$ cat src/rtl/uart_baud_gen_frac.sv
// Fractional-divisor UART baud tick generator: os/mid/bit enable ticks plus os_phase.
// Latency: registered outputs; first os_tick on the L-th enabled edge after reset/resync.
// Backpressure: none; enable low freezes all state and gates ticks, resync restarts phase.
module uart_baud_gen_frac #(
  parameter int CLK_FREQ     = 50_000_000,
  parameter int DEFAULT_BAUD = 9600,
  parameter int OVERSAMPLE   = 16,
  parameter int DIV_W        = 16,
  parameter int FRAC_W       = 4,
  localparam int PH_W        = $clog2(OVERSAMPLE)
) (
  input  logic              clock,
  input  logic              reset,
  input  logic              enable,
  input  logic              resync,
  input  logic              div_load,
  input  logic [DIV_W-1:0]  div_int,
  input  logic [FRAC_W-1:0] div_frac,
  output logic              os_tick,
  output logic              mid_tick,
  output logic              bit_tick,
  output logic [PH_W-1:0]   os_phase
);

  // Reset divisor derived from the clock and default baud, in 64-bit to avoid overflow
  // of CLK_FREQ * 2^FRAC_W.
  localparam logic [63:0] OS_RATE      = 64'(DEFAULT_BAUD) * 64'(OVERSAMPLE);
  localparam logic [63:0] DEF_INT_FULL = 64'(CLK_FREQ) / OS_RATE;
  localparam logic [63:0] DEF_SCALED   = (64'(CLK_FREQ) << FRAC_W) / OS_RATE;
  localparam logic [DIV_W-1:0]  DEF_INT  = (DEF_INT_FULL < 64'd2) ? DIV_W'(2)
                                                                   : DIV_W'(DEF_INT_FULL);
  localparam logic [FRAC_W-1:0] DEF_FRAC = FRAC_W'(DEF_SCALED);
  localparam logic [PH_W-1:0]   MID_PHASE = PH_W'(OVERSAMPLE / 2);

  // Shadow divisor: written by div_load, promoted at the next boundary or resync.
  logic [DIV_W-1:0]  sh_int;
  logic [FRAC_W-1:0] sh_frac;

  // Period state: cur_len is the length of the period in progress, so a shadow
  // update mid-period cannot shorten or stretch it.
  logic [DIV_W:0]    cnt;
  logic [DIV_W:0]    cur_len;
  logic [FRAC_W-1:0] acc;

  // Combinational helpers
  logic [DIV_W-1:0]  ld_int;
  logic [DIV_W-1:0]  nxt_int;
  logic [FRAC_W-1:0] nxt_frac;
  logic [FRAC_W-1:0] acc_sum;
  logic              carry;
  logic [DIV_W:0]    nxt_len;
  logic              at_end;
  logic [PH_W-1:0]   phase_inc;

  // Divisor selection with same-cycle load bypass, fractional accumulate and end-of-period detect.
  always_comb begin
    ld_int           = (div_int < DIV_W'(2)) ? DIV_W'(2) : div_int;
    nxt_int          = div_load ? ld_int   : sh_int;
    nxt_frac         = div_load ? div_frac : sh_frac;
    {carry, acc_sum} = {1'b0, acc} + {1'b0, nxt_frac};
    nxt_len          = {1'b0, nxt_int} + {{DIV_W{1'b0}}, carry};
    at_end           = (cnt == (cur_len - 1'b1));
    phase_inc        = os_phase + 1'b1;
  end

  // Shadow divisor capture; independent of enable so software can load while frozen.
  always_ff @(posedge clock) begin
    if (reset) begin
      sh_int  <= DEF_INT;
      sh_frac <= DEF_FRAC;
    end else if (div_load) begin
      sh_int  <= ld_int;
      sh_frac <= div_frac;
    end
  end

  // Period counter, accumulator, phase and tick registers; resync outranks enable.
  always_ff @(posedge clock) begin
    if (reset) begin
      cnt      <= '0;
      cur_len  <= {1'b0, DEF_INT};
      acc      <= '0;
      os_phase <= '0;
      os_tick  <= 1'b0;
      mid_tick <= 1'b0;
      bit_tick <= 1'b0;
    end else if (resync) begin
      // First period after resync carries nothing from the accumulator.
      cnt      <= '0;
      cur_len  <= {1'b0, nxt_int};
      acc      <= '0;
      os_phase <= '0;
      os_tick  <= 1'b0;
      mid_tick <= 1'b0;
      bit_tick <= 1'b0;
    end else if (enable) begin
      if (at_end) begin
        cnt      <= '0;
        cur_len  <= nxt_len;
        acc      <= acc_sum;
        os_phase <= phase_inc;
        os_tick  <= 1'b1;
        mid_tick <= (phase_inc == MID_PHASE);
        bit_tick <= (phase_inc == '0);
      end else begin
        cnt      <= cnt + 1'b1;
        os_tick  <= 1'b0;
        mid_tick <= 1'b0;
        bit_tick <= 1'b0;
      end
    end else begin
      os_tick  <= 1'b0;
      mid_tick <= 1'b0;
      bit_tick <= 1'b0;
    end
  end

endmodule
$ cat config.mk
export PLATFORM = asap7
export DESIGN_NAME = uart_baud_gen_frac
export DESIGN_NICKNAME = d
export VERILOG_FILES = /design/src/rtl/uart_baud_gen_frac.sv
export SDC_FILE = /design/constraint.sdc
export NUM_CORES = 1
export LEC_CHECK = 0
export BUFFER_PORTS_ARGS = -buffer_cell BUFx2_ASAP7_75t_R
export CORE_AREA = 1.5 1.5 11.8 12
export CORNER = WC
export CTS_BUF_LIST = BUFx4_ASAP7_75t_R BUFx8_ASAP7_75t_R
export DETAILED_ROUTE_END_ITERATION = 10
export DIE_AREA = 0 0 13.3 13.5
export HOLD_SLACK_MARGIN = 2.0
export PLACE_DENSITY = 0.81
export SETUP_SLACK_MARGIN = 50.0
export SYNTH_ARGS = -nofsm -noshare
export SYNTH_HDL_FRONTEND = slang
export SYNTH_SLANG_ARGS = --single-unit
export TNS_END_PERCENT = 5
$ cat constraint.sdc
# times in ps, capacitances in fF
create_clock -name clock -period 1025 [get_ports clock]
set_clock_uncertainty 15 [all_clocks]
set_input_delay 0 -clock clock [delete_from_list [all_inputs] [get_ports clock]]
set_output_delay 0 -clock clock [all_outputs]
set_load 5 [all_outputs]
Yosys cells after proc, flatten, opt, wreduce, memory -nomap -nowiden
Cells that the tools add are included.

Flip-flop bits (word level): 65. Bits of input ports: 25. Output and inout bits: 7.

$add $sub $neg: 5. Order comparisons: 1. Equal/unequal tests: 2. Mux-type cells: 8. Bitwise gates (word level): 2. Reductions and logical operators: 8.

Operators with widths (count): $mux 16 (5); $add 16x1->17 (1); $add 17x1->17 const B (1); $eq 17x17->1 (1); $mux 17 (1); $sub 17x1->17 const B (1); $lt 16x2->1 const B (1); $add 4x4->5 (1); $add 4x1->4 const B (1); $eq 4x4->1 const B (1); $logic_not 4->1 (1); $mux 4 (1); $reduce_and 2->1 (2); $reduce_bool 2->1 (2); $reduce_or 4->1 (1); $reduce_or 3->1 (1); $not 1->1 (2); $reduce_or 2->1 (1); $mux 1 (1).

Depth between registers and ports, before layout
Gate-level depths: netlist of run 1.

Depth after elaboration: 7. Depth in mapped cells: 17.

Least setup slack after synthesis of run 1
No wires, ideal clock.

Path type: input to register. From: input port div_load. To: register cur_len[11]. Library setup time: 26.8 ps. Arrival time: 713.2 ps. Data required time: 983.2 ps. Setup slack: 269.9 ps. Stages on the path: 17. Path buffers: 6. Path through: BUFx6f BUFx2 BUFx2 BUFx2 NAND2x1 OA21x2 OR2x2 FAx1 INVx1 AO33x2 OA31x2 AO21x1 BUFx2 OR4x1 XOR2x2 OA211x2 BUFx6f.

Word-level cells in the longest chain between the ends: 6. Elaborated cells between the ends (all ways): 7. Those cells by class: add/sub: 2; mux: 5.

Ends and longest elaborated chain: start: declaration (RTL line 16) `input logic div_load,`; $mux 4; $add 4x4->5 (RTL line 60) `{carry, acc_sum} = {1'b0, acc} + {1'b0, nxt_frac};`; $add 16x1->17 (RTL line 61) `nxt_len = {1'b0, nxt_int} + {{DIV_W{1'b0}}, carry};`; $mux 16 (RTL line 97) `if (at_end) begin`; $mux 16 (RTL line 96) `end else if (enable) begin`; $mux 16 * (RTL line 87) `end else if (resync) begin`; end signal: assignment (RTL line 81) `cur_len <= {1'b0, DEF_INT};`; end signal: assignment (RTL line 90) `cur_len <= {1'b0, nxt_int};`; end signal: assignment (RTL line 99) `cur_len <= nxt_len;`; end: declaration (RTL line 42) `logic [DIV_W:0] cur_len;`.

Every way passes the cells marked *; elsewhere a longest branch is shown, timed or not. The select of a mux whose other input is x is not followed. A chain may end at the register's enable or synchronous reset.

Final worst setup path of run 1
From: register cur_len[2]. To: register cur_len[0].

Word-level cells in the longest chain between the ends: 4.

Ends and longest elaborated chain: $sub 17x1->17 (RTL line 62) `at_end = (cnt == (cur_len - 1'b1));`; $eq 17x17->1 (RTL line 62); $reduce_bool 2->1 (no source line); $reduce_and 2->1 (no source line).

Every way passes these cells.

==> impl_metrics.ini, run 1 <==
[status]
status = finished, final reports clean

[detailed_routing]
drt-m2-wl_um = 479
dr.pass1.iters = 3
dr_wl_m4_um = 87
final_antenna_net_count = 0
drcViolationCount = 0
drtIter0Drc = 129
vias = 4661
viasPerCell = 7.19
wl_per_cell_um = 1.88
wl_um = 1220
m3WireLength_um = 623

[clocking]
clk_path_buf_depth = 2
cts_root_buffer = BUFx4
cts-hold-fix-buffers = 59
path_clk_slew_ps = 34
postCtsSetupBuffers = 0
ctsResizeCount = 0
insertion_delay_ps = 92
cts_buffers = 9
clkSinkCount = 65
cts_tree = done
htreeDepth = 3

[critical_path]
rrSetupSlack_ps = 343
start_kind = flip-flop
cp_max_fo = 14
cp_data_required_time_ps = 1084
critPathSlowestCell = OR4x1
max_stage_delay_ps = 126
cp-end-kind = flip-flop
arrival_ps = 741
cp_cell_sequence = AND4x2 > AND5x2 > NOR2x1 > OR4x1 > AND4x2 > OA211x2 > AOI221x1 > BUFx2
path_common_cell = AND4x2
critical_path_class = flip-flop to flip-flop

[floorplanning]
pin_count = 32
start_util_pct = 61.1
rows = 38
die_y_um = 13.5
core_area_um2 = 105
die_area_um2 = 180
die_x_um = 13.3

[place]
dp_hpwl_um = 862
place.gp.congestion = 0.547
postPlaceCellArea_um2 = 66.0
place_ws_ps = 366
io_buffers = 31

[timing]
period_minus_slack_ps = 682
slew_viol_final = 0
worst_slew_pin_slew_ps = 256
fmax_mhz = 1470
rsz0062_at_grt = false
postLayoutSetupSlackWorst_ps = 343
hold_viol_final = 0
timing.final.crit_share_pct = 66.5
setup_violations = 0
hold_ws_ps = 4.95
tns_ps = 0
slew_headroom_pct = 20.0

[job]
maxCapViolCount = 0

[logic_synthesis]
synth_top_area_share_pct = 29.5
yosysMostFrequentCell = DFFHQNx1
ys_types = 38
netlist_area_um2 = 64.3
async_flop_share_pct = 0
synthesis.nets = 523
syn_area_per_cell_um2 = 0.130
synth.area.top_cells = DFFHQNx1, NAND2x1, XNOR2x2
yosys_warnings = 1
ys_ff_latch = 65
ys_seq_area_share_pct = 29.5
yosys_most_used_dff = DFFHQNx1
synthTopCellsByCount = DFFHQNx1, NAND2x1, AND3x1, INVx1, AND2x2
syn_inst = 496
yosysTopAreaCell = DFFHQNx1

[global_routing]
grt.overflow.total = 0
track_usage_pct = 8.20
grt_pass1_wl_um = 1990
grt_pass1_vias = 4388
grt_max_degree = 41

[final_layout]
num-fill-cells = 509
drive_gt1_share_pct = 43.2
diodes = 0
final_area_um2 = 71.9
syn_to_final_growth_pct = 11.7
nNetsFinal = 594

[pwr]
vdd_drop_max_uv = 1020
leakagePower_nw = 825
powerDensity_nw_per_um2 = 1830

[hold_path]
hold_class = input port to flip-flop
==> registers in the layout, summed over array words and instances, names as in the netlist <==
register	count
cur_len	17
cnt	17
acc	4
os_phase	4
sh_frac	4
sh_int	16
bit_tick	1
os_tick	1
mid_tick	1
==> where the power goes <==
| part | internal (mW) | switching, mW | total (mW) |
|---|---|---|---|
| combinational | 0.0138 | 0.0133 | 0.0277 |
| sequential | 0.0612 | 0.00207 | 0.0634 |
| clock | 0.0178 | 0.0226 | 0.0404 |
==> worst max-delay path: cells and delay by family (launching register included) <==
kind	cells	cell delay, ps
simple gates	5	422
flops	1	109
compound gates	2	80
buf+inv	1	30
==> metal layers <==
| layer | share of wire [%] | global-route usage, % |
|---|---|---|
| M5 | 2.3 | 1.78 |
| M2 | 39 | 17.7 |
| M3 | 51 | 17.6 |
| M4 | 7.1 | 2.47 |
| M7 | 0 | 0 |
| M6 | 0 | 0 |
==> logic make-up (layout without fill, tap and decap cells) <==
| kind of cell | after synthesis | in the layout | share of synthesized area, % |
|---|---|---|---|
| compound gates | 102 | 102 | 20.7 |
| xor+xnor | 38 | 38 | 9.47 |
| fa+ha+maj | 2 | 2 | 0.635 |
| buf+inv | 68 | 144 | 6.96 |
| flops | 65 | 65 | 29.5 |
| simple gates | 221 | 221 | 32.8 |
==> cells in the final DEF, fill, tap and decap left out, types with 4 or more instances in the layout <==
| master | count |
|---|---|
| DFFHQNx1 | 65 |
| OR3x1 | 20 |
| AO21x1 | 17 |
| NOR2x1 | 22 |
| OR4x1 | 18 |
| AND3x1 | 40 |
| OR2x2 | 18 |
| AND2x2 | 25 |
| AO22x1 | 5 |
| XNOR2x2 | 22 |
| NAND3x1 | 4 |
| XOR2x2 | 16 |
| OR5x1 | 6 |
| BUFx2 | 91 |
| INVx1 | 37 |
| NOR3x1 | 6 |
| OAI21x1 | 10 |
| OA211x2 | 18 |
| NAND2x1 | 42 |
| OA21x2 | 21 |
| AOI21x1 | 5 |
| AND4x1 | 13 |
| AO211x2 | 10 |
| BUFx4 | 10 |
==> stage by stage <==
| stage | cells | power (mW) | util (%) |
|---|---|---|---|
| after floorplan | 496 | 0.0878 | - |
| after global placement | 573 | 0.0897 | 62.7 |
| after detailed placement | 573 | 0.0900 | 62.7 |
| after CTS | 648 | 0.131 | 68.3 |
| after global routing | 648 | 0.135 | 68.3 |
| final | 648 | 0.132 | 68.3 |
==> area by class of cell <==
| type | count | area (um^2) | area share, % |
|---|---|---|---|
| inverter | 37 | 1.62 | 2.25 |
| multi-input combinational | 363 | 40.9 | 56.9 |
| clock inverter | 5 | 0.365 | 0.507 |
| clock buffer | 11 | 1.20 | 1.66 |
| tap | 76 | 2.22 | 3.08 |
| sequential | 65 | 19.0 | 26.4 |
| timing repair buffer | 91 | 6.63 | 9.23 |
==> final timing paths <==
path,endpoint,depth (start not counted),from
min,os_phase[2],4,resync
max reg2reg,cur_len[0],8,cur_len[2]
max,cur_len[0],8,cur_len[2]
min reg2reg,os_phase[2],1,os_phase[2]
(Power assumes the default switching activity.)
==> run 2, diff against run 1 <==
Settings changed: CORE_AREA 1.5 1.5 11.8 12 to 1.5 1.5 12.3 12.5, DIE_AREA 0 0 13.3 13.5 to 0 0 13.8 14, PLACE_DENSITY 0.81 to 0.78.
Clock period 1025 ps to 620 ps, I/O delays scaled along.
==> run 2 against run 1 <==
Count of clock-buffer cells in the layout up 2. Combinational power is 79% higher. Via count rose by 2.4%. Sequential share of layout area shrank 1.0 points. Highest routed layer unchanged. Power up 67%.
==> impl_metrics.ini, run 2 (synthesized netlist as in run 1, its figures left out) <==
[critical_path]
critical_path_class = flip-flop to flip-flop
critPathBufInv = 2
crit_start = cur_len[1]
reg2reg_from = cur_len[1]
max_stage_delay_ps = 96
worst-path-stages = 9
cp-endpoint = cur_len[11]
cp_max_fo = 11
crit_family = compound AO/OA/AOI/OAI gates
reg2reg_to = cur_len[11]
reg2reg_depth = 9
critPathSlowestCell = DFFHQNx1
rrSetupSlack_ps = 49
cp_cell_sequence = BUFx3 > XNOR2x2 > OR3x1 > AO221x1 > AO211x2 > OR4x1 > BUFx6f > OA21x2 > OA211x2
cp-end-kind = flip-flop
start_kind = flip-flop
cp_data_required_time_ps = 691
arrival_ps = 642

[clocking]
insertion_delay_ps = 92
cts_tree = done
htreeDepth = 3
path_clk_slew_ps = 33
clkSinkCount = 65
clk_path_buf_depth = 2
cts_root_buffer = BUFx4
cts_buffers = 9

[detailed_routing]
final_antenna_net_count = 0
drtIter0Drc = 98
viasPerCell = 6.98
drcViolationCount = 0
wl_per_cell_um = 1.83
wl_um = 1250
dr.pass1.iters = 4
vias = 4774

[floorplanning]
die_y_um = 14
core_area_um2 = 116
start_util_pct = 55.4
rows = 40
die_x_um = 13.8
die_area_um2 = 193
pin_count = 32

[timing]
worst_slew_pin_slew_ps = 186
setup_violations = 0
slew_viol_final = 0
fmax_mhz = 1750
hold_viol_final = 0
slew_headroom_pct = 41.8
period_minus_slack_ps = 571
rsz0062_at_grt = true
timing.final.crit_share_pct = 92.1

[final_layout]
reg_top3 = cnt: 17 flops, cur_len: 17 flops, sh_int: 16 flops
num-fill-cells = 593
final_common_cell = BUFx2
layout_common_cells = BUFx2, DFFHQNx1, NAND2x1
drive_gt1_share_pct = 46.4
syn_to_final_growth_pct = 16.2
diodes = 0
fin_cells = 684
nNetsFinal = 626

[pwr]
leakagePower_nw = 885
total_power_mw = 0.219
powerDensity_nw_per_um2 = 2940
vdd_drop_max_uv = 1930

[global_routing]
track_usage_pct = 8.02
grt_pass1_vias = 4632
grt_max_degree = 35
grt_pass1_wl_um = 2090
grt.overflow.total = 0

[status]
status = finished, final reports clean

[place]
place.gp.congestion = 0.551
dp_hpwl_um = 903
place_inst = 603
io_buffers = 31

[hold_path]
hold_class = input port to flip-flop
hold_depth = 4

[job]
maxCapViolCount = 0
run 2: cell count changes in the layout (fill, tap and decap cells not counted), moves of 2 or more:
cell | before | now
BUFx2 | 91 | 113
AO21x2 | 0 | 2
INVx3 | 3 | 1
AO21x1 | 17 | 15
BUFx6f | 0 | 3
BUFx4 | 10 | 12
BUFx3 | 0 | 6
run 2: how the worst min path moves through the flow:
stage | startpoint | endpoint | slack, ps
2_1_floorplan | reset | os_phase[2] | 8
5_1_grt | div_load | sh_int[8] | 5
6_report | resync | cur_len[2] | 5
3_5_place_dp | div_frac[1] | sh_frac[1] | 52
4_1_cts | div_load | sh_int[8] | 3
3_3_place_gp | div_int[7] | sh_int[7] | 52
run 2: worst reg2reg max path: cells and delay by family (launching register included):
family	cells	stage delay, ps
compound gates	4	203
xor+xnor	1	57
buf+inv	2	81
flops	1	96
simple gates	2	114
run 2: layout make-up:
| type | instances | area (um^2) | area share (%) |
|---|---|---|---|
| repair buffers | 122 | 9.20 | 12.3 |
| clock inverters | 3 | 0.190 | 0.254 |
| flip-flops and latches | 65 | 19.0 | 25.4 |
| clock buffers | 13 | 1.40 | 1.87 |
| inverters | 37 | 1.62 | 2.17 |
| well taps | 80 | 2.33 | 3.12 |
| multi-input cells | 364 | 41.0 | 54.9 |
run 2: stage by stage:
step	worst slack (ps)	utilization [%]	setup TNS [ps]	hold WS [ps]	cell area, um^2
floorplan	-45.3	-	-224	7.76	65.0
global placement	28.5	58.7	0	51.7	68.2
detailed placement	23.1	58.7	0	51.8	68.2
CTS	52.6	64.4	0	3.17	74.7
global route	32.5	64.4	0	5.50	74.7
finish	49.1	64.4	0	4.90	74.7
run 2: timing repair:
item	4_1_cts	5_1_grt
setup buffers	5	0
gates cloned	1	0
endpoints found under the setup margin	14	33
resized for setup	8	0
hold buffers	59	0
pin swaps	5	0
endpoints found under the hold margin	38	0
run 2: power by group:
group | internal, mW | switching, mW | total [mW]
clock | 0.0324 | 0.0338 | 0.0662
sequential | 0.101 | 0.00208 | 0.104
combinational | 0.0248 | 0.0242 | 0.0496
total | 0.158 | 0.0600 | 0.219
run 2: per-layer routing:
metal	up-vias	track usage, %	routed length, um
M4	25	2.70	88
M1	1953	-	-
M5	0	1.72	25
M6	0	0	0
M7	-	0	0
M3	194	17.4	658
M2	2602	16.9	479
==> run 3, diff against run 2 <==
Settings changed: CAP_MARGIN set to 20, RECOVER_POWER set to 50.
==> run 3 against run 2 <==
Critical path depth down 1. Critical path type unchanged. Core utilization down 0.050 points. Critical endpoint is now cur_len[6]. Worst setup slack worse by 17 ps. Die area stayed put. Register-to-register slack worse by 17 ps. Wire length hardly changed. Sequential power hardly changed. Clock power hardly changed.
==> impl_metrics.ini, run 3 (synthesized netlist as in run 1, its figures left out) <==
[critical_path]
reg2reg_from = cur_len[1]
cp-end-kind = flip-flop
max_stage_delay_ps = 95
cp_data_required_time_ps = 676
crit_start = cur_len[1]
cp_max_fo = 7
arrival_ps = 643
reg2reg_depth = 8
critical_path_class = flip-flop to flip-flop
cp_cell_sequence = BUFx2 > XNOR2x2 > OR3x1 > AO221x1 > AOI211x1 > AND4x1 > AO21x1 > AO211x2
critPathSlowestCell = DFFHQNx1
start_kind = flip-flop

[floorplanning]
die_y_um = 14
die_area_um2 = 193
pin_count = 32
start_util_pct = 55.4
core_area_um2 = 116
die_x_um = 13.8
rows = 40

[timing]
slew_viol_final = 0
timing.final.crit_share_pct = 94.8
tns_ps = 0
hold_ws_ps = 8.47
hold_viol_final = 0
period_minus_slack_ps = 588
slew_headroom_pct = 41.8
setup_violations = 0
worst_slew_pin_slew_ps = 186
rsz0062_at_grt = true
fmax_mhz = 1700

[place]
dp_hpwl_um = 903
place.gp.congestion = 0.551
io_buffers = 31
place_inst = 603

[pwr]
p_seq_share_pct = 47.2
vdd_drop_max_uv = 1930
leakagePower_nw = 883
power_switching_mw = 0.0601
powerDensity_nw_per_um2 = 2940
pwr-share-comb_pct = 22.6
power_switching_share_pct = 27.4
p_int_mw = 0.158
clkPwrFrac_pct = 30.2

[final_layout]
reg_top3 = cnt: 17 flops, cur_len: 17 flops, sh_int: 16 flops
num-fill-cells = 597
final_common_cell = BUFx2
nNetsFinal = 626
layout_common_cells = BUFx2, DFFHQNx1, NAND2x1
drive_gt1_share_pct = 45.9
syn_to_final_growth_pct = 16.1
fin_cells = 684
diodes = 0

[detailed_routing]
dr_wl_m4_um = 88
wl_um = 1250
viasPerCell = 6.98
drt-m2-wl_um = 479
vias = 4772
wl_per_cell_um = 1.83
drcViolationCount = 0
final_antenna_net_count = 0
drtIter0Drc = 95
dr.pass1.iters = 4
m3WireLength_um = 657

[clocking]
cts_root_buffer = BUFx4
clk_path_buf_depth = 2
htreeDepth = 3
insertion_delay_ps = 92
cts_tree = done
clkSinkCount = 65
path_clk_slew_ps = 33
cts_buffers = 9

[global_routing]
grt_busiest_layer = M3
use_m3_pct = 17.4
grt_pass1_wl_um = 2090
use_m4_pct = 2.70
grt_max_degree = 35
grt.m2_usage_pct = 16.9
grt_pass1_vias = 4632
track_usage_pct = 8.02
grt.overflow.total = 0

[job]
maxCapViolCount = 0

[hold_path]
hold_start = div_load
hold_class = input port to flip-flop
hold_depth = 4

[status]
status = finished, final reports clean
[run 3: cell count changes in the layout (fill, tap and decap cells not counted)]
cell,previous run,this run
AO21x1,15,17
AO21x2,2,0
AND4x1,14,15
AND4x2,3,2
BUFx2,113,114
BUFx3,6,5
[run 3: worst paths after layout]
check                                   end  slack [ps]
worst min-delay path              sh_int[8]           8
worst min register to register  os_phase[2]          81
worst max-delay path             cur_len[6]          32
worst max register to register   cur_len[6]          32
[run 3: cell type report]
class	instances	area (um^2)	area share, %
Clock buffer	13	1.40	1.87
Timing Repair Buffer	122	9.19	12.3
Tap cell	80	2.33	3.12
Sequential cell	65	19.0	25.4
Multi-Input combinational cell	364	41.0	54.9
Clock inverter	3	0.190	0.254
Inverter	37	1.62	2.17
[run 3: worst max-delay path: cells and delay by family, from the launching register on]
family / cells / cell delay (ps)
AOI/OAI and AO/OA: 4 / 227
and+or+nand+nor: 2 / 123
DFF: 1 / 95
xor gates and xnor gates: 1 / 59
buffers and inverters: 1 / 45
[run 3: metrics by stage]
stage,power (mW),area (um^2),util (%),worst slack [ps]
after global routing,0.225,74.7,64.3,20.1
final,0.219,74.7,64.3,32.4
after global placement,0.150,68.2,58.7,28.5
after CTS,0.220,74.7,64.4,52.6
after floorplan,0.146,65.0,-,-45.3
after detailed placement,0.151,68.2,58.7,23.1
[run 3: power groups by stage]
stage	logic [mW]	clock network, mW	registers (mW)
2_1_floorplan	0.0383	0	0.107
3_3_place_gp	0.0433	0	0.107
6_report	0.0495	0.0663	0.104
3_5_place_dp	0.0438	0	0.107
4_1_cts	0.0491	0.0669	0.104
5_1_grt	0.0518	0.0699	0.104
[run 3: routing by layer]
metal  part of all wire [%]  vias up
M6                        0        0
M3                       52      195
M5                      2.1        0
M7                        0        -
M4                      7.0       27
M2                       38     2597
M1                        -     1953
[run 3: repair_timing]
| item | CTS | global route |
|---|---|---|
| gates cloned | 1 | 0 |
| setup buffers | 5 | 0 |
| endpoints found under the setup margin | 14 | 33 |
| resized for setup | 8 | 0 |
| pin swaps | 5 | 0 |
| hold buffers | 59 | 0 |
| endpoints found under the hold margin | 38 | 0 |
